The PDK used here is IHP SG13G2 with a modified .lib file: the timing, capacitance and power values were changed, while the .lef, .gds and wire RC files are unchanged. All results below are for the modified .lib, and differ from what the original PDK gives.

$ cat config.mk
export PLATFORM = ihp-sg13g2
export DESIGN_NAME = morse_code_decoder
export DESIGN_NICKNAME = d
export VERILOG_FILES = /design/src/rtl/morse_pkg.sv /design/src/rtl/morse_line_cond.sv /design/src/rtl/morse_code_decoder.sv
export SDC_FILE = /design/constraint.sdc
export NUM_CORES = 1
export LEC_CHECK = 0
export BUFFER_PORTS_ARGS = -buffer_cell sg13g2_buf_2
export CAP_MARGIN = 20
export CORE_MARGIN = 20
export CORE_UTILIZATION = 55
export CTS_CLUSTER_DIAMETER = 30
export CTS_CLUSTER_SIZE = 6
export DETAILED_ROUTE_END_ITERATION = 10
export LIB_FILES = /design/modified/sg13g2_stdcell_typ_1p20V_25C.lib
export PLACE_DENSITY_LB_ADDON = 0.15
export SLEW_MARGIN = 20
export SYNTH_ARGS = -nofsm -noshare
export SYNTH_HDL_FRONTEND = slang
export SYNTH_SLANG_ARGS = --single-unit
$ cat constraint.sdc
create_clock -name clk -period 6.1 [get_ports clk]
set_input_delay 0.305 -clock clk [delete_from_list [all_inputs] [get_ports clk]]
set_output_delay 0.305 -clock clk [all_outputs]
set_load 0.01 [all_outputs]
$ cat src/rtl/morse_pkg.sv
// Shared Morse definitions: decoder state encoding, the ten digit patterns
// (first symbol in the MSB, 1 = dash) and timing thresholds in dot units.
package morse_pkg;

    typedef enum logic [2:0] {
        ST_IDLE,
        ST_MARK,
        ST_GAP,
        ST_WORD,
        ST_RECOVER
    } morse_dec_state_t;

    localparam logic [4:0] PAT_1 = 5'b01111;
    localparam logic [4:0] PAT_2 = 5'b00111;
    localparam logic [4:0] PAT_3 = 5'b00011;
    localparam logic [4:0] PAT_4 = 5'b00001;
    localparam logic [4:0] PAT_5 = 5'b00000;
    localparam logic [4:0] PAT_6 = 5'b10000;
    localparam logic [4:0] PAT_7 = 5'b11000;
    localparam logic [4:0] PAT_8 = 5'b11100;
    localparam logic [4:0] PAT_9 = 5'b11110;
    localparam logic [4:0] PAT_0 = 5'b11111;

    localparam int DASH_MIN = 2;
    localparam int CHAR_GAP = 2;
    localparam int WORD_GAP = 5;
    localparam int MARK_MAX = 5;

    // Returns {valid, digit}; valid is 0 for any pattern outside the digit set.
    function automatic logic [4:0] decode_pat(input logic [4:0] pat);
        logic [4:0] res;
        res = 5'b0_0000;
        case (pat)
            PAT_1:   res = {1'b1, 4'd1};
            PAT_2:   res = {1'b1, 4'd2};
            PAT_3:   res = {1'b1, 4'd3};
            PAT_4:   res = {1'b1, 4'd4};
            PAT_5:   res = {1'b1, 4'd5};
            PAT_6:   res = {1'b1, 4'd6};
            PAT_7:   res = {1'b1, 4'd7};
            PAT_8:   res = {1'b1, 4'd8};
            PAT_9:   res = {1'b1, 4'd9};
            PAT_0:   res = {1'b1, 4'd0};
            default: res = 5'b0_0000;
        endcase
        return res;
    endfunction

endpackage

$ cat src/rtl/morse_line_cond.sv
// Input conditioning for the Morse line: 2-FF synchronizer, followed by a
// persistence filter of F cycles when F > 0 (F = 0 passes the synchronizer through).
module morse_line_cond #(
    parameter int F = 0
) (
    input  logic clk,
    input  logic rst,
    input  logic morse_in,
    output logic line
);

    logic sync1;
    logic sync2;

    always_ff @(posedge clk) begin
        if (!rst) begin
            sync1 <= 1'b0;
            sync2 <= 1'b0;
        end else begin
            sync1 <= morse_in;
            sync2 <= sync1;
        end
    end

    generate
        if (F > 0) begin : g_filt
            localparam int FW = $clog2(F + 1);
            logic [FW-1:0] run_cnt;
            logic          line_q;

            // A new level is adopted on its F-th consecutive cycle, so both
            // edges are delayed by the same F cycles and durations survive.
            always_ff @(posedge clk) begin
                if (!rst) begin
                    line_q  <= 1'b0;
                    run_cnt <= '0;
                end else if (sync2 == line_q) begin
                    run_cnt <= '0;
                end else if (run_cnt == FW'(F - 1)) begin
                    line_q  <= sync2;
                    run_cnt <= '0;
                end else begin
                    run_cnt <= run_cnt + 1'b1;
                end
            end

            assign line = line_q;
        end else begin : g_bypass
            assign line = sync2;
        end
    endgenerate

endmodule

$ cat src/rtl/morse_code_decoder.sv
// Morse digit decoder: times marks/gaps on a synchronized line and strobes digits,
// errors and end-of-sequence. Define MORSE_DEC_GLITCH_FILTER_EN for the input glitch filter.
module morse_code_decoder
  import morse_pkg::*;
#(
  parameter int CLK_HZ  = 100_000_000,
  parameter int UNIT_MS = 200
) (
  input  logic       clk,
  input  logic       rst,
  input  logic       morse_in,
  output logic [3:0] digit_out,
  output logic       digit_valid,
  output logic       error,
  output logic       seq_end,
  output logic       busy
);

  localparam int U  = CLK_HZ / 1000 * UNIT_MS;
  localparam int CW = $clog2(MARK_MAX * U + 1);
  localparam logic [CW-1:0] T_DASH = CW'(DASH_MIN * U);
  localparam logic [CW-1:0] T_CHAR = CW'(CHAR_GAP * U);
  localparam logic [CW-1:0] T_WORD = CW'(WORD_GAP * U);
  localparam logic [CW-1:0] T_MAX  = CW'(MARK_MAX * U);

`ifdef MORSE_DEC_GLITCH_FILTER_EN
  localparam int FILT = U / 8;
`else
  localparam int FILT = 0;
`endif

  logic line;

  morse_line_cond #(.F(FILT)) u_line_cond (
    .clk      (clk),
    .rst      (rst),
    .morse_in (morse_in),
    .line     (line)
  );

  morse_dec_state_t state, state_nx;
  logic [CW-1:0] cnt, cnt_nx, cnt_inc;
  logic [4:0]    pat, pat_nx, dec;
  logic [2:0]    n, n_nx;
  logic [3:0]    digit_nx;
  logic          dv_nx, err_nx, se_nx;

  // cnt holds the length of the current run of the line level, this cycle included.
  assign cnt_inc = (cnt == T_MAX) ? cnt : cnt + 1'b1;
  assign dec     = decode_pat(pat);
  assign busy    = (state != ST_IDLE);

  always_ff @(posedge clk) begin
    if (!rst) begin
      state       <= ST_IDLE;
      cnt         <= '0;
      pat         <= '0;
      n           <= '0;
      digit_out   <= '0;
      digit_valid <= 1'b0;
      error       <= 1'b0;
      seq_end     <= 1'b0;
    end else begin
      state       <= state_nx;
      cnt         <= cnt_nx;
      pat         <= pat_nx;
      n           <= n_nx;
      digit_out   <= digit_nx;
      digit_valid <= dv_nx;
      error       <= err_nx;
      seq_end     <= se_nx;
    end
  end

  always_comb begin
    state_nx = state;
    cnt_nx   = cnt;
    pat_nx   = pat;
    n_nx     = n;
    digit_nx = digit_out;
    dv_nx    = 1'b0;
    err_nx   = 1'b0;
    se_nx    = 1'b0;
    case (state)
      ST_IDLE: begin
        cnt_nx = '0;
        if (line) begin
          state_nx = ST_MARK;
          cnt_nx   = CW'(1);
          pat_nx   = '0;
          n_nx     = '0;
        end
      end
      ST_MARK: begin
        if (line) begin
          cnt_nx = cnt_inc;
          if (cnt_inc == T_MAX) begin
            err_nx   = 1'b1;
            state_nx = ST_RECOVER;
            cnt_nx   = '0;
          end
        end else if (n == 3'd5) begin
          // Sixth symbol: the falling edge is already gap cycle 1.
          err_nx   = 1'b1;
          state_nx = ST_RECOVER;
          cnt_nx   = CW'(1);
        end else begin
          pat_nx   = {pat[3:0], (cnt >= T_DASH)};
          n_nx     = n + 3'd1;
          state_nx = ST_GAP;
          cnt_nx   = CW'(1);
        end
      end
      ST_GAP: begin
        if (line) begin
          state_nx = ST_MARK;
          cnt_nx   = CW'(1);
        end else begin
          cnt_nx = cnt_inc;
          if (cnt_inc == T_CHAR) begin
            state_nx = ST_WORD;
            if (n == 3'd5 && dec[4]) begin
              dv_nx    = 1'b1;
              digit_nx = dec[3:0];
            end else begin
              err_nx = 1'b1;
            end
          end
        end
      end
      ST_WORD: begin
        // Only reachable after a decode or an error, so seq_end is always owed here.
        if (line) begin
          state_nx = ST_MARK;
          cnt_nx   = CW'(1);
          pat_nx   = '0;
          n_nx     = '0;
        end else if (cnt_inc == T_WORD) begin
          se_nx    = 1'b1;
          state_nx = ST_IDLE;
          cnt_nx   = '0;
        end else begin
          cnt_nx = cnt_inc;
        end
      end
      ST_RECOVER: begin
        if (line) begin
          cnt_nx = '0;
        end else begin
          cnt_nx = cnt_inc;
          if (cnt_inc == T_CHAR) begin
            state_nx = ST_WORD;
          end
        end
      end
      default: begin
        state_nx = ST_IDLE;
        cnt_nx   = '0;
      end
    endcase
  end

endmodule

$ cat ihp-sg13g2_excerpts/config.mk
# Excerpt of ihp-sg13g2/config.mk
# The design's config.mk overrides what is set with ?=.
export DONT_USE_CELLS += \
sg13g2_lgcp_1 \
sg13g2_sighold \
sg13g2_slgcp_1 \
sg13g2_dfrbp_2
export MIN_ROUTING_LAYER    ?= Metal2
export MAX_ROUTING_LAYER    ?= Metal5
$ cat ihp-sg13g2_excerpts/tech.lef
# Excerpt of ihp-sg13g2/lef/sg13g2_tech.lef
LAYER Metal2
  TYPE ROUTING ;
  DIRECTION VERTICAL ;
  PITCH 0.48 ;
  WIDTH 0.20 ;
END Metal2
LAYER Metal3
  TYPE ROUTING ;
  DIRECTION HORIZONTAL ;
  PITCH 0.42 ;
  WIDTH 0.20 ;
END Metal3
LAYER Metal4
  TYPE ROUTING ;
  DIRECTION VERTICAL ;
  PITCH 0.48 ;
  WIDTH 0.20 ;
END Metal4
LAYER Metal5
  TYPE ROUTING ;
  DIRECTION HORIZONTAL ;
  PITCH 0.42 ;
  WIDTH 0.20 ;
END Metal5
# Excerpt of ihp-sg13g2/lef/sg13g2_stdcell.lef
SITE CoreSite
  CLASS CORE ;
  SIZE 0.48 BY 3.78 ;
END CoreSite
$ cat ihp-sg13g2_excerpts/setRC.tcl
# Excerpt of ihp-sg13g2/setRC.tcl
# Resistance in kohm and capacitance in pF, per um of wire. Final timing uses extracted values instead.
set_layer_rc -layer Metal2 -resistance 2.53519E-03 -capacitance 1.69121E-04
set_layer_rc -layer Metal3 -resistance 1.54329E-03 -capacitance 1.82832E-04
set_layer_rc -layer Metal4 -resistance 6.31424E-04 -capacitance 1.66454E-04
set_layer_rc -layer Metal5 -resistance 6.84051E-04 -capacitance 8.57431E-05
set_wire_rc -signal -resistance 2.07259E-03 -capacitance 1.73072E-04
set_wire_rc -clock -resistance 2.48603E-03 -capacitance 1.44812E-04
$ cat ihp-sg13g2_excerpts/modified/cells.lib
/* modified .lib: these are not the original PDK's values */
/* An excerpt, not the whole library; the values are the modified ones that the flow read. Cells:
   for some kinds of gate, the type with the most total area after synthesis of run 1. Some cells of
   the worst setup path after synthesis of run 1 are included. Delay tables are given for some arcs
   of that path, cut to the rows and columns near its slews and loads. Where several tables fit an
   arc's edges, the slowest sets its delay; tables that set no delay on this path are left out. The
   other tables are samples, cut to their first index points. Other cells, attributes and tables are
   omitted. */
/* /design/modified/sg13g2_stdcell_typ_1p20V_25C.lib (modified) */
library (sg13g2_stdcell_typ_1p20V_25C) {
  delay_model : table_lookup;
  capacitive_load_unit (1,pf);
  leakage_power_unit : "1pW";
  time_unit : "1ns";
  voltage_unit : "1V";
  input_threshold_pct_fall : 50;
  input_threshold_pct_rise : 50;
  nom_voltage : 1.2;
  output_threshold_pct_fall : 50;
  output_threshold_pct_rise : 50;
  slew_lower_threshold_pct_fall : 20;
  slew_lower_threshold_pct_rise : 20;
  slew_upper_threshold_pct_fall : 80;
  slew_upper_threshold_pct_rise : 80;
  power_lut_template (POWER_7x7ds1) {
    variable_1 : input_transition_time;
    variable_2 : total_output_net_capacitance;
  }
  lu_table_template (TIMING_DELAY_7x7ds1) {
    variable_1 : input_net_transition;
    variable_2 : total_output_net_capacitance;
  }
  power_lut_template (passive_POWER_7x1ds1) {
    variable_1 : input_transition_time;
  }
  cell (sg13g2_a21oi_1) {
    area : 9.072;
    cell_leakage_power : 74.41;
    pin (Y) {
      direction : "output";
      function : "!((A1*A2)+B1)";
      timing () {
        related_pin : "A1";
        timing_sense : negative_unate;
        timing_type : combinational;
        cell_fall (TIMING_DELAY_7x7ds1) {
          index_1 ("0.0966, 0.174, 0.3294");
          index_2 ("0.001, 0.0234");
          values ( \
            "0.0912814, 0.234462", \
            "0.115532, 0.283604", \
            "0.149126, 0.36143" \
          );
        }
      }
    }
    pin (A1) {
      direction : "input";
      capacitance : 0.00322489;
    }
    pin (A2) {
      direction : "input";
      capacitance : 0.00326295;
    }
    pin (B1) {
      direction : "input";
      capacitance : 0.00307977;
    }
  }
  cell (sg13g2_and2_1) {
    area : 9.072;
    cell_leakage_power : 85.3182;
    pin (X) {
      direction : "output";
      function : "(A*B)";
      timing () {
        related_pin : "A";
        timing_sense : positive_unate;
        timing_type : combinational;
        cell_rise (TIMING_DELAY_7x7ds1) {
          index_1 ("0.0186, 0.0966");
          index_2 ("0.001, 0.0234");
          values ( \
            "0.103424, 0.210728", \
            "0.15364, 0.262462" \
          );
        }
      }
    }
    pin (A) {
      direction : "input";
      capacitance : 0.00246628;
    }
    pin (B) {
      direction : "input";
      capacitance : 0.00246004;
    }
  }
  cell (sg13g2_buf_1) {
    area : 7.2576;
    cell_leakage_power : 87.1504;
    pin (X) {
      direction : "output";
      function : "A";
    }
    pin (A) {
      direction : "input";
      capacitance : 0.00235393;
    }
  }
  cell (sg13g2_buf_4) {
    area : 14.5152;
    pin (X) {
      direction : "output";
      function : "A";
      timing () {
        related_pin : "A";
        timing_sense : positive_unate;
        timing_type : combinational;
        cell_rise (TIMING_DELAY_7x7ds1) {
          index_1 ("0.174, 0.3294, 0.6408");
          index_2 ("0.001, 0.0936");
          values ( \
            "0.147752, 0.230187", \
            "0.193457, 0.281473", \
            "0.260414, 0.357362" \
          );
        }
      }
    }
    pin (A) {
      direction : "input";
      capacitance : 0.00385024;
    }
  }
  cell (sg13g2_dfrbpq_1) {
    area : 48.9888;
    cell_leakage_power : 224.627;
    pin (Q) {
      direction : "output";
      function : "IQ";
      timing () {
        related_pin : "CLK";
        timing_sense : non_unate;
        timing_type : rising_edge;
        cell_rise (TIMING_DELAY_7x7ds1) {
          index_1 ("0.0186, 0.0966");
          index_2 ("0.001, 0.0234, 0.039");
          values ( \
            "0.192264, 0.272514, 0.325793", \
            "0.238476, 0.319433, 0.372855" \
          );
        }
      }
    }
    pin (CLK) {
      direction : "input";
      capacitance : 0.00240962;
      internal_power () {
        rise_power (passive_POWER_7x1ds1) {
          index_1 ("0.0186, 0.0966");
          values ( \
            "0.0141399, 0.0136454" \
          );
        }
      }
    }
    pin (D) {
      direction : "input";
      capacitance : 0.00123507;
    }
    pin (RESET_B) {
      direction : "input";
      capacitance : 0.00442539;
    }
    ff (IQ,IQN) {
      clear : "RESET_B'";
      clocked_on : "CLK";
      next_state : "D";
    }
  }
  cell (sg13g2_inv_1) {
    area : 5.4432;
    cell_leakage_power : 47.2524;
    pin (Y) {
      direction : "output";
      function : "!(A)";
      timing () {
        related_pin : "A";
        timing_sense : negative_unate;
        timing_type : combinational;
        cell_rise (TIMING_DELAY_7x7ds1) {
          index_1 ("0.0186, 0.0966, 0.174");
          index_2 ("0.001, 0.0234");
          values ( \
            "0.0320809, 0.132439", \
            "0.0621401, 0.198711", \
            "0.0771565, 0.251207" \
          );
        }
      }
    }
    pin (A) {
      direction : "input";
      capacitance : 0.00206456;
    }
  }
  cell (sg13g2_mux2_1) {
    area : 18.144;
    cell_leakage_power : 123.169;
    pin (X) {
      direction : "output";
      function : "(!S*A0)+(S*A1)";
      timing () {
        related_pin : "A0";
        timing_sense : positive_unate;
        timing_type : combinational;
        cell_rise (TIMING_DELAY_7x7ds1) {
          index_1 ("0.0186, 0.0966, 0.174");
          index_2 ("0.001, 0.0234");
          values ( \
            "0.0940926, 0.1782", \
            "0.136389, 0.220893", \
            "0.165171, 0.250739" \
          );
        }
      }
    }
    pin (A0) {
      direction : "input";
      capacitance : 0.00194638;
    }
    pin (A1) {
      direction : "input";
      capacitance : 0.00201923;
    }
    pin (S) {
      direction : "input";
      capacitance : 0.00353522;
    }
  }
  cell (sg13g2_nand2_1) {
    area : 7.2576;
    cell_leakage_power : 46.31;
    pin (Y) {
      direction : "output";
      function : "!(A*B)";
      internal_power () {
        related_pin : "B";
        rise_power (POWER_7x7ds1) {
          index_1 ("0.0186, 0.0966, 0.174");
          index_2 ("0.001, 0.0234, 0.039");
          values ( \
            "0.00205242, 0.00220766, 0.00218169", \
            "0.00189191, 0.00206443, 0.00206989", \
            "0.00201432, 0.00199954, 0.00203859" \
          );
        }
      }
    }
    pin (A) {
      direction : "input";
      capacitance : 0.00279935;
    }
    pin (B) {
      direction : "input";
      capacitance : 0.00288878;
    }
  }
  cell (sg13g2_nand4_1) {
    area : 10.8864;
    pin (Y) {
      direction : "output";
      function : "!(A*B*C*D)";
      timing () {
        related_pin : "C";
        timing_sense : negative_unate;
        timing_type : combinational;
        cell_fall (TIMING_DELAY_7x7ds1) {
          index_1 ("0.0966, 0.174, 0.3294");
          index_2 ("0.001, 0.0234");
          values ( \
            "0.149921, 0.410556", \
            "0.175551, 0.447833", \
            "0.213409, 0.514787" \
          );
        }
      }
    }
    pin (A) {
      direction : "input";
      capacitance : 0.0027849;
    }
    pin (B) {
      direction : "input";
      capacitance : 0.00292003;
    }
    pin (C) {
      direction : "input";
      capacitance : 0.0029382;
    }
    pin (D) {
      direction : "input";
      capacitance : 0.00290936;
    }
  }
  cell (sg13g2_nor2_1) {
    area : 7.2576;
    cell_leakage_power : 74.6312;
    pin (Y) {
      direction : "output";
      function : "!(A+B)";
      internal_power () {
        related_pin : "B";
        rise_power (POWER_7x7ds1) {
          index_1 ("0.0186, 0.0966");
          index_2 ("0.001, 0.0234, 0.039");
          values ( \
            "0.00302731, 0.00359354, 0.00359694", \
            "0.00291426, 0.00325026, 0.0032984" \
          );
        }
      }
    }
    pin (A) {
      direction : "input";
      capacitance : 0.0026758;
    }
    pin (B) {
      direction : "input";
      capacitance : 0.00256877;
    }
  }
  cell (sg13g2_nor4_2) {
    area : 21.7728;
    pin (Y) {
      direction : "output";
      function : "!(A+B+C+D)";
      timing () {
        related_pin : "D";
        timing_sense : negative_unate;
        timing_type : combinational;
        cell_rise (TIMING_DELAY_7x7ds1) {
          index_1 ("0.174, 0.3294, 0.6408");
          index_2 ("0.001, 0.0468");
          values ( \
            "0.15035, 0.565684", \
            "0.186349, 0.648562", \
            "0.239185, 0.796738" \
          );
        }
      }
    }
    pin (A) {
      direction : "input";
      capacitance : 0.00506781;
    }
    pin (B) {
      direction : "input";
      capacitance : 0.0050311;
    }
    pin (C) {
      direction : "input";
      capacitance : 0.00499141;
    }
    pin (D) {
      direction : "input";
      capacitance : 0.00486989;
    }
  }
  cell (sg13g2_o21ai_1) {
    area : 9.072;
    cell_leakage_power : 87.3816;
    pin (Y) {
      direction : "output";
      function : "!((A1+A2)*B1)";
      timing () {
        related_pin : "A1";
        timing_sense : negative_unate;
        timing_type : combinational;
        cell_rise (TIMING_DELAY_7x7ds1) {
          index_1 ("0.0186, 0.0966, 0.174");
          index_2 ("0.001, 0.0234, 0.039");
          values ( \
            "0.0795414, 0.266116, 0.393871", \
            "0.113464, 0.304678, 0.43277", \
            "0.135522, 0.33768, 0.466241" \
          );
        }
      }
    }
    pin (A1) {
      direction : "input";
      capacitance : 0.00296696;
    }
    pin (A2) {
      direction : "input";
      capacitance : 0.00293973;
    }
    pin (B1) {
      direction : "input";
      capacitance : 0.00282447;
    }
  }
  cell (sg13g2_or4_1) {
    area : 14.5152;
    cell_leakage_power : 76.9476;
    pin (X) {
      direction : "output";
      function : "(A+B+C+D)";
      timing () {
        related_pin : "A";
        timing_sense : positive_unate;
        timing_type : combinational;
        cell_rise (TIMING_DELAY_7x7ds1) {
          index_1 ("0.0186, 0.0966");
          index_2 ("0.001, 0.0234");
          values ( \
            "0.075656, 0.153654", \
            "0.123906, 0.201732" \
          );
        }
      }
    }
    pin (A) {
      direction : "input";
      capacitance : 0.00243258;
    }
    pin (B) {
      direction : "input";
      capacitance : 0.00234732;
    }
    pin (C) {
      direction : "input";
      capacitance : 0.00231653;
    }
    pin (D) {
      direction : "input";
      capacitance : 0.00223935;
    }
  }
  cell (sg13g2_tiehi) {
    area : 7.2576;
    cell_leakage_power : 39.4849;
    pin (L_HI) {
      direction : "output";
      function : "1";
    }
  }
  cell (sg13g2_xnor2_1) {
    area : 14.5152;
    cell_leakage_power : 148.023;
    pin (Y) {
      direction : "output";
      function : "!(A^B)";
    }
    pin (A) {
      direction : "input";
      capacitance : 0.00528448;
    }
    pin (B) {
      direction : "input";
      capacitance : 0.00478301;
    }
  }
  cell (sg13g2_xor2_1) {
    area : 14.5152;
    pin (X) {
      direction : "output";
      function : "(A^B)";
      timing () {
        related_pin : "B";
        timing_sense : positive_unate;
        timing_type : combinational;
        when : "!A";
        cell_fall (TIMING_DELAY_7x7ds1) {
          index_1 ("0.0186, 0.0966, 0.174, 0.3294");
          index_2 ("0.001, 0.0234");
          values ( \
            "0.133591, 0.234095", \
            "0.185094, 0.287981", \
            "0.220164, 0.325641", \
            "0.269886, 0.38051" \
          );
        }
      }
    }
    pin (A) {
      direction : "input";
      capacitance : 0.00540055;
    }
    pin (B) {
      direction : "input";
      capacitance : 0.00482747;
    }
  }
}
Results with the modified .lib:
# == Cells and area after synthesis of run 1, for the excerpt's cell types ==
# synth_cell_usage
cell,n,total_area_um2
dfrbpq_1,52,2547.4
nor2_1,40,290.3
nand2_1,36,261.3
xnor2_1,16,232.2
a21oi_1,22,199.6
o21ai_1,22,199.6
xor2_1,11,159.7
nand4_1,11,119.8
inv_1,21,114.3
and2_1,10,90.7
nor4_2,3,65.3
buf_1,7,50.8
or4_1,3,43.5
buf_4,2,29.0
mux2_1,1,18.1
tiehi,1,7.3
other types (17),98,1021.2
total,356,5450.2

# == Worst setup path after synthesis of run 1, arc by arc ==
# OpenSTA, ideal clock, no wires.
# synth_launch
path_kind,reg-to-reg
launch_clock_arrival_ns,0.0000
# synth_path_arcs
cell,pins,edges,in_slew_ns,fanout,load_pF,cell_delay_ns,out_arrival_ns
dfrbpq_1,CLK to Q,rise to rise,0.0000,7,0.0206,0.2514,0.2514
nand4_1,C to Y,rise to fall,0.1137,5,0.0144,0.3126,0.5640
nor4_2,D to Y,fall to rise,0.2774,8,0.0257,0.4152,0.9792
nand4_1,D to Y,rise to fall,0.4254,1,0.0048,0.2843,1.2635
xor2_1,B to X,fall to fall,0.1696,4,0.0127,0.2730,1.5365
nor4_2,B to Y,fall to rise,0.1896,5,0.0150,0.3408,1.8773
a21oi_1,A1 to Y,rise to fall,0.2808,1,0.0031,0.1576,2.0349
a221oi_1,B1 to Y,fall to rise,0.1094,3,0.0093,0.2678,2.3028
buf_4,A to X,rise to rise,0.2462,10,0.0458,0.2101,2.5129
nor2_1,B to Y,rise to fall,0.0722,1,0.0012,0.0537,2.5666
# synth_capture
arrival_time_ns,2.5666
t_required_ns,5.9315
slack_ns,3.3649

Results with the modified .lib:
==> metrics.cfg, run 1 <==
[status]
status=complete, no violations

[sta]
skew_ns=0.00724
drv_fanout=0
rsz0062_at_grt=false
slew_viol_final=0
fin_crit_sh_pct=61.0
fin_hold_ws_ns=0.253
setup_tns_ns=0
hold_violations=0
tightestPinTransition_ns=0.555
max_clock_freq_mhz=269
setup_viol=0
relSlewSlack_pct=77.9
period_needed_ns=3.72
final.setup.worst_slack_ns=2.38

[grt]
grt_max_degree=9
antenna_found_initial=0
grt_pass1_vias=2596
grt-ovfl-total=0
grt_pass1_wl_um=14700
grt_usage_pct=6.47

[yosys]
synth_cell_types=33
synthCells=356
synth-seq-cells=52
ys_seq_area_share_pct=46.7
yosysWarnings=1
syn-mean-instance-area_um2=15.3
netlist_area_um2=5450

[flow_run]
maxCapViolations=0

[floorplanning]
row_count=25
die-width_um=140
io_pins=11
start_util_pct=58.0
core_um2=9390
die_h_um=140
dieArea_um2=19500
taps=0

[cts]
cts.sinks=52
cts-root-buf=buf_4
cts_setup_buffers=0
cts-resized-gates=0
ctsLongestPathBuffers=2
cts_inserted_buffers=9
cts_hold_buf=0
clk_latency_ns=0.25
cts.clk_slew.worst_paths_ns=0.05
htree_levels=3
cts_tree=done

[finish]
area_growth_pct=11.3
nNetsFinal=432
diodes=0
design_area_um2=6070
layout.cells.non_filler=431
drive_above_1_share_pct=8.58
final_util_pct=64.6

[power]
swShare_pct=11.6
internal_power_uw=693
share_seq_of_total_power_pct=75.3
cellLeakagePower_nw=150
p_sw_uw=91.0
p_per_area_nw_per_um2=129
combinationalPowerShare_pct=3.5
pwr-share-clk_pct=21.1
power_uw=784
ir_drop_uv=995

[route]
wire_per_inst_um=20.6
drc=0
final_antenna_net_count=0
drt_iter0_drc=110
vias=2544
drtPass1Iterations=4
via_per_inst=5.90
drt_wl_total_um=8860

[place]
gp_congestion=0.461
dp_hpwl_um=6800
preCtsSetupSlack_ns=2.46
port_buffers=10
numPlacedInstances=418
dpl_cell_area_um2=5900

[worst_setup_path]
start_kind=flip-flop
crit_type=reg -> reg
critPathRequiredTime_ns=6.19
cp-end-kind=flip-flop
arrival_ns=3.81
critPathMaxFanout=8

[hold_path]
hp-class=in -> reg

## synth_stat cells
master | instances | area share, %
nor4_1 | 13 | 2.6
xor2_1 | 11 | 2.9
or2_1 | 4 | 0.67
a221oi_1 | 3 | 0.80
or3_1 | 2 | 0.47
a21o_1 | 2 | 0.47
xnor2_1 | 16 | 4.3
tiehi | 1 | 0.13
a22oi_1 | 8 | 1.6
nand3b_1 | 4 | 0.93
buf_4 | 2 | 0.53
or3_2 | 1 | 0.27
nand4_1 | 11 | 2.2
nor2_1 | 40 | 5.3
and4_1 | 2 | 0.53
or2_2 | 2 | 0.40
a21oi_1 | 22 | 3.7
and3_1 | 4 | 0.93
nor2_2 | 8 | 1.6
nor3_1 | 14 | 2.3
buf_2 | 2 | 0.33
mux2_1 | 1 | 0.33
nor4_2 | 3 | 1.2
nand3_1 | 9 | 1.5
nand2b_1 | 14 | 2.3
nand2_1 | 36 | 4.8
nor2b_1 | 6 | 1.0
or4_1 | 3 | 0.80
inv_1 | 21 | 2.1
dfrbpq_1 | 52 | 47
buf_1 | 7 | 0.93
o21ai_1 | 22 | 3.7
and2_1 | 10 | 1.7
## worst paths after layout
check / start / end / slack [ns] / cells past startpoint
setup / recovery: cnt[0] / cnt[16] / 2.38 / 9
hold reg to reg: u_line_cond.sync1 / u_line_cond.line / 0.37 / 1
setup reg to reg: cnt[0] / cnt[16] / 2.38 / 9
hold / removal: morse_in / u_line_cond.sync1 / 0.25 / 2
## routing by layer
layer	global-route usage, %	vias up	part of all wire (%)	wire (µm)
Metal1	-	1356	-	-
Metal2	15.6	1146	50	4450
Metal3	10.9	42	47	4180
Metal4	0	0	2.5	225
Metal5	0	-	0	0
## cells by family after synthesis
| family | after synthesis | synth area share, % |
|---|---|---|
| mux | 1 | 0.333 |
| simple gates | 186 | 31.5 |
| compound gates | 57 | 10.2 |
| other cells | 1 | 0.133 |
| xor+xnor | 27 | 7.19 |
| buf+inv | 32 | 3.90 |
| flops | 52 | 46.7 |
## registers in the layout (all words and copies together) (netlist names)
register,cells
u_line_cond.line,1
cnt,27
n,3
error,1
digit_valid,1
pat,5
state,3
dec,5
u_line_cond.sync1,1
seq_end,1
digit_out,4
## worst max-delay path, cell delays in order (launching register included)
cell and delay, ns:
dfrbpq_1 0.31, nand4_1 0.46, nor4_2 0.61, nand4_1 0.36
xor2_1 0.32, nor4_2 0.40, a21oi_1 0.18, a221oi_1 0.51
buf_1 0.31, nor2_1 0.11
## power by group through the flow
| stage | Clock, mW | Combinational [mW] | Sequential [mW] |
|---|---|---|---|
| global route | 0.181 | 0.0313 | 0.589 |
| detailed placement | 0 | 0.0270 | 0.599 |
| CTS | 0.171 | 0.0271 | 0.590 |
| floorplan | 0 | 0.0214 | 0.598 |
| global placement | 0 | 0.0271 | 0.599 |
| finish | 0.166 | 0.0278 | 0.590 |
## area by class of cell
class                           count  area [µm²]
Sequential cell                    52        2550
Tie cell                           52         377
Fill cell                         508        3320
Multi-Input combinational cell    271        2680
Clock buffer                       13         167
Inverter                           21         114
Timing Repair Buffer               22         178
## cell usage in the layout (no fill, tap or decap), drive strengths merged, types with 2 or more instances in the layout
| master | synthesis | routed |
|---|---|---|
| dfrbpq | 52 | 52 |
| tiehi | 1 | 52 |
| nor2 | 48 | 48 |
| nand2 | 36 | 36 |
| buf | 11 | 35 |
| a21oi | 22 | 22 |
| o21ai | 22 | 22 |
| inv | 21 | 21 |
| xnor2 | 16 | 16 |
| nor4 | 16 | 16 |
| nand2b | 14 | 14 |
| nor3 | 14 | 14 |
| nand4 | 11 | 11 |
| xor2 | 11 | 11 |
| and2 | 10 | 10 |
| nand3 | 9 | 9 |
| a22oi | 8 | 8 |
| nor2b | 6 | 6 |
| or2 | 6 | 6 |
| nand3b | 4 | 4 |
| and3 | 4 | 4 |
| a221oi | 3 | 3 |
| or4 | 3 | 3 |
| or3 | 3 | 3 |
| a21o | 2 | 2 |
| and4 | 2 | 2 |
Power figures use the tool's default switching activity.
==> run 2, diff against run 1 <==
==> constraint.sdc (replaced) <==
create_clock -name clk -period 3 [get_ports clk]
set_input_delay 0.15 -clock clk [delete_from_list [all_inputs] [get_ports clk]]
set_output_delay 0.15 -clock clk [all_outputs]
set_load 0.01 [all_outputs]
Results with the modified .lib:
==> run 2 against run 1 <==
  * Wire length is 1.1% higher
  * Via count is 3.4% higher
  * Combinational power is 110% higher
  * Hold slack worse by 0.15 ns
  * Sequential cell count stayed put
  * Setup slack worse by 2.2 ns
  * Critical path depth is 1 higher
  * Power is 100% higher
  * Final cell count is 3.7% higher
  * Clock power is 98% higher
  * Die area stayed put
  * Sequential share of layout area is 0.84 points lower
  * Critical path type unchanged
  * Highest routed layer is now Metal5
==> metrics.cfg, run 2 (same netlist as run 1, synthesis figures left out) <==
[cts]
cts_tree=done
cts.clk_slew.worst_paths_ns=0.05  ; about the same
htree_levels=3  ; unchanged
cts_inserted_buffers=9  ; unchanged
cts-root-buf=buf_4
cts.sinks=52  ; unchanged
ctsLongestPathBuffers=2  ; unchanged
clk_latency_ns=0.24  ; about the same

[route]
drtPass1Iterations=4  ; unchanged
drc=0  ; unchanged
drt_iter0_drc=149  ; +35%
metal2_length_um=4420  ; -0.88%
wl_metal3_um=4250  ; +1.6%
metal4_wirelength_um=265  ; +18%
drt_wl_total_um=8960  ; +1.1%
wire_per_inst_um=20.0  ; -2.5%
via_per_inst=5.88  ; -0.32%
vias=2630  ; +3.4%
final_antenna_net_count=0  ; unchanged

[finish]
diodes=0  ; unchanged
area_growth_pct=13.7
layout_common_cells=tiehi (52), dfrbpq_1 (51), nor2_1 (40)
largest_reg_flops=27  ; unchanged
nNetsFinal=448  ; +3.7%
fill_cells=506  ; -0.39%
top_register=cnt
layout.cells.non_filler=447  ; +3.7%
design_area_um2=6200  ; +2.1%
drive_above_1_share_pct=9.17  ; +0.59 points
final_common_cell=tiehi

[worst_setup_path]
arrival_ns=2.86  ; -0.95 ns
crit_type=reg -> reg
timing.rr.end=error
start_kind=flip-flop
regToRegSetupSlack_ns=0.17  ; -2.21 ns
critPathRequiredTime_ns=3.03  ; -3.16 ns
critPathMaxFanout=4  ; -4
endpoint=error
r2r_start=cnt[2]
cp-end-kind=flip-flop
crit_start=cnt[2]
r2r_cells=10  ; +1

[sta]
tightestPinTransition_ns=0.582  ; +0.0274 ns
slew_viol_final=0  ; unchanged
hold_violations=0  ; unchanged
fin_hold_ws_ns=0.103  ; -0.150 ns
final.setup.worst_slack_ns=0.171  ; -2.21 ns
skew_ns=0.00458  ; -0.00266 ns
drv_fanout=0  ; unchanged
fin_crit_sh_pct=94.3  ; +33 points
period_needed_ns=2.83  ; -0.891 ns
setup_viol=0  ; unchanged
max_clock_freq_mhz=353  ; +31%
relSlewSlack_pct=76.8  ; -1.1 points

[status]
status=complete, no violations

[grt]
grt-ovfl-total=0  ; unchanged
grt_usage_pct=6.53  ; +0.057 points
antenna_found_initial=0  ; unchanged
gr-usage-metal4_pct=0  ; unchanged
grtUsagemetal3_pct=11.0  ; +0.13 points
grt_pass1_wl_um=14800  ; +0.98%
top_usage_layer=Metal2
grtUsagemetal2_pct=15.7  ; +0.096 points
grt_max_degree=9  ; unchanged
grt_pass1_vias=2631  ; +1.3%

[place]
gp_congestion=0.461  ; about the same
port_buffers=10  ; unchanged
dp_hpwl_um=7020  ; +3.2%
numPlacedInstances=431  ; +3.1%
preCtsSetupSlack_ns=0.188  ; -2.28 ns
dpl_cell_area_um2=5990  ; +1.6%

[power]
cellLeakagePower_nw=142  ; -5.4%
p_per_area_nw_per_um2=257  ; +99%
ir_drop_uv=2860  ; +190%

[floorplanning]
core_um2=9390  ; unchanged
dieArea_um2=19500  ; unchanged
die-width_um=140  ; unchanged
io_pins=11  ; unchanged
row_count=25  ; unchanged
start_util_pct=58.0  ; unchanged
taps=0  ; unchanged
die_h_um=140  ; unchanged

[hold_path]
hp-start=morse_in
hp-class=in -> reg

[flow_run]
maxCapViolations=0  ; unchanged

[run 2: cell count changes in the layout (fill, tap and decap cells not counted), sizes merged]
cell  change
buf      +16
[run 2: through the flow]
stage	TNS (ns)	power (mW)	utilization (%)
3_5_place_dp	0	1.27	63.8
2_1_floorplan	0	1.26	-
4_1_cts	0	1.60	65.6
6_report	0	1.59	66.0
3_3_place_gp	0	1.27	63.8
5_1_grt	-0.00631	1.63	66.0
[run 2: repair_timing]
item,CTS,global route
hold buffers,0,0
resized for setup,0,3
setup buffers,0,3
setup endpoints to repair,0,19
[run 2: how the worst min path moves through the flow]
stage	cells after the start	end	slack, ns
CTS	2	u_line_cond.sync1	0.09
global route	2	u_line_cond.sync1	0.08
finish	2	u_line_cond.sync1	0.10
global placement	1	u_line_cond.line	0.34
floorplan	1	u_line_cond.sync1	0.28
detailed placement	1	u_line_cond.line	0.34
[run 2: final cells by class]
| type | instances | area [µm²] | area share, % |
|---|---|---|---|
| clock buffers | 13 | 167 | 2.69 |
| inverters | 21 | 114 | 1.84 |
| multi-input cells | 271 | 2690 | 43.4 |
| flip-flops and latches | 52 | 2550 | 41.1 |
| tie cells | 52 | 377 | 6.09 |
| repair buffers | 38 | 298 | 4.80 |
[run 2: report_power, final]
part / switching (mW) / internal [mW]
sequential: 0.00476 / 1.20
combinational: 0.0377 / 0.0210
clock: 0.137 / 0.192
total: 0.179 / 1.41
[run 2: routing by layer]
layer | vias to the layer above | part of all wire (%)
Metal5 | - | 0.39
Metal4 | 6 | 3.0
Metal3 | 65 | 47
Metal2 | 1167 | 49
Metal1 | 1392 | -
[run 2: critical path: stages, from the launching register on]
cell and delay (ns):
dfrbpq_1 0.28, nand4_1 0.25, buf_1 0.13, nor4_2 0.28
nand4_1 0.27, xor2_1 0.31, nor4_2 0.34, buf_1 0.16
and2_1 0.22, o21ai_1 0.12, a221oi_1 0.26
==> run 3, diff against run 2 <==
--- a/config.mk
+++ b/config.mk
@@ -17,4 +17,5 @@
 export SLEW_MARGIN = 20
 export SYNTH_ARGS = -nofsm -noshare
 export SYNTH_HDL_FRONTEND = slang
+export SYNTH_HIERARCHICAL = 1
 export SYNTH_SLANG_ARGS = --single-unit
Results with the modified .lib:
==> run 3 against run 2 <==
  * First-iteration DRC count increased by 40%
  * Wire length increased by 0.18%
  * Clock-buffer cell count unchanged
  * Clock skew increased by 0.0023 ns
  * Sequential cell count unchanged
  * Maximum frequency increased by 1.5%
  * Critical path type unchanged
  * Largest cell class unchanged
  * Largest power group unchanged
==> metrics.cfg, run 3 <==
[status]
status=complete, no violations

[floorplanning]
io_pins=11  ; unchanged
core_um2=9480  ; +0.97%
taps=0  ; unchanged
start_util_pct=58.8  ; +0.77 points
die_h_um=141  ; +0.81%
dieArea_um2=19800  ; +1.6%
row_count=25  ; unchanged
die-width_um=141  ; +0.81%

[worst_setup_path]
critPathMaxFanout=8  ; +4
crit_family=simple AND/OR/NAND/NOR gates
arrival_ns=2.83  ; -0.03 ns
critPathRequiredTime_ns=3.04  ; about the same
cpMaxStageDelayCell=and4_1
start_kind=flip-flop
cp-end-kind=flip-flop
slowest_delay_ns=0.43  ; +0.09 ns
critPathBufInv=1  ; -1
crit_type=reg -> reg
cp_cell_sequence=and4_2, and4_1, nand4_1, a221oi_1, nand4_1, buf_1, a21oi_1, o21ai_1, a221oi_1

[yosys]
synth_top_area_cell=dfrbpq_1
yosys-top-cells-count=nor2_1 (54), dfrbpq_1 (52), nand2_1 (34), a21oi_1 (27), nand4_1 (20)
ys_seq_area_share_pct=45.7  ; -1.1 points
synth-seq-cells=52  ; unchanged
synth_cell_types=36  ; +9.1%
netlist_area_um2=5580  ; +2.3%
post-synth-top-count-cell=nor2_1
synthCells=370  ; +3.9%
yosys-top-cells-area=dfrbpq_1 (46%), nor2_1 (7.0%), xnor2_1 (4.7%)
synth_top_area_share_pct=45.7  ; -1.1 points
syn-mean-instance-area_um2=15.1  ; -1.6%
yosysWarnings=4  ; +3
ys.flop_type=dfrbpq_1

[finish]
area_growth_pct=11.8
drive_above_1_share_pct=7.06  ; -2.1 points
fill_cells=518  ; +2.4%
final_common_cell=nor2_1
design_area_um2=6240  ; +0.64%
top_register=cnt
largest_reg_flops=27  ; unchanged
diodes=0  ; unchanged
nNetsFinal=454  ; +1.3%
multi_input_area_um2=2750  ; +2.0%
layout_common_cells=nor2_1 (54), dfrbpq_1 (52), tiehi (52)
seqCellArea_um2=2550  ; about the same

[cts]
cts_hold_buf=0  ; unchanged
cts.sinks=52  ; unchanged
ctsLongestPathBuffers=2  ; unchanged
cts_inserted_buffers=9  ; unchanged
cts.clk_slew.worst_paths_ns=0.05  ; about the same
cts_setup_buffers=0  ; unchanged
clk_latency_ns=0.24  ; about the same
cts_tree=done
htree_levels=3  ; unchanged
cts-resized-gates=0  ; unchanged
cts-root-buf=buf_4

[sta]
max_clock_freq_mhz=359  ; +1.5%
tightestPinTransition_ns=0.480  ; -0.102 ns
drv_fanout=0  ; unchanged
fin_crit_sh_pct=92.9  ; -1.4 points
setup_tns_ns=0  ; unchanged
rsz0062_at_grt=false
hold_violations=0  ; unchanged
slew_viol_final=0  ; unchanged
skew_ns=0.00688  ; +0.00230 ns
fin_hold_ws_ns=0.105  ; +0.00109 ns
setup_viol=0  ; unchanged
period_needed_ns=2.79  ; -0.0416 ns
relSlewSlack_pct=80.9  ; +4.1 points

[grt]
grt_pass1_vias=2680  ; +1.9%
antenna_found_initial=0  ; unchanged
grt_pass1_wl_um=15000  ; +1.4%
grt_usage_pct=6.55  ; +0.017 points
grt_max_degree=9  ; unchanged
grt-ovfl-total=0  ; unchanged

[route]
drc=0  ; unchanged
final_antenna_net_count=0  ; unchanged
via_per_inst=5.78  ; -1.8%
vias=2617  ; -0.49%
drtPass1Iterations=4  ; unchanged
top_layer=Metal4
metal4_wirelength_um=250  ; -5.7%
drt_iter0_drc=208  ; +40%
drt_wl_total_um=8980  ; +0.18%
metal2_length_um=4370  ; -0.97%
wire_per_inst_um=19.8  ; -1.1%
wl_metal3_um=4350  ; +2.5%

[place]
dp_hpwl_um=7080  ; +0.85%
port_buffers=10  ; unchanged
dpl_cell_area_um2=6040  ; +0.82%
gp_congestion=0.471  ; +2.2%

[hold_path]
hp-class=in -> reg

[power]
p_sw_uw=227  ; +27%
p_per_area_nw_per_um2=270  ; +5.2%
ir_drop_uv=5300  ; +85%
cellLeakagePower_nw=143  ; +0.58%
internal_power_mw=1.46  ; +3.2%
combinationalPowerShare_pct=8.0  ; +4.3 points
swShare_pct=13.5  ; +2.2 points
pwr-share-clk_pct=19.6  ; -1.1 points
share_seq_of_total_power_pct=72.4  ; -3.2 points

[flow_run]
maxCapViolations=0  ; unchanged

## run 3: final cells by class
cell class | count | area share (%)
inverter | 21 | 1.95
multi-input combinational | 280 | 44.0
clock buffer | 13 | 2.68
timing repair buffer | 35 | 4.45
tie | 52 | 6.05
sequential | 52 | 40.8
## run 3: path summary, 6_finish.rpt
path	from	to	slack [ns]	cells past startpoint
max reg2reg	cnt[2]	state[0]	0.21	9
max	cnt[2]	state[0]	0.21	9
min	morse_in	u_line_cond/sync1	0.10	2
min reg2reg	u_line_cond/sync1	u_line_cond/line	0.36	1
## run 3: logic make-up after synthesis
group | Yosys count | share of synthesized area (%)
and+or+nand+nor | 188 | 30.1
AOI/OAI and AO/OA | 62 | 11.2
DFF | 52 | 45.7
buffers and inverters | 36 | 4.82
xor gates and xnor gates | 28 | 7.29
muxes | 2 | 0.651
other | 2 | 0.260
## run 3: through the flow
step | util (%) | worst slack [ns] | total power [mW] | instances
floorplan | - | 0.484 | 1.34 | 420
global placement | 63.8 | 0.272 | 1.37 | 437
detailed placement | 63.8 | 0.132 | 1.37 | 437
CTS | 65.5 | 0.119 | 1.69 | 450
global route | 65.8 | 0.00989 | 1.73 | 453
finish | 65.8 | 0.212 | 1.68 | 453
## run 3: power by group through the flow
stage	clock network, mW	registers [mW]	logic (mW)
floorplan	0	1.23	0.107
global placement	0	1.23	0.130
detailed placement	0	1.23	0.132
CTS	0.342	1.22	0.132
global route	0.364	1.22	0.150
finish	0.330	1.22	0.134
## run 3: per-layer routing
metal / up-vias / global-route usage, %
Metal2: 1151 / 15.0
Metal1: 1423 / -
Metal5: - / 0
Metal3: 43 / 11.5
Metal4: 0 / 0
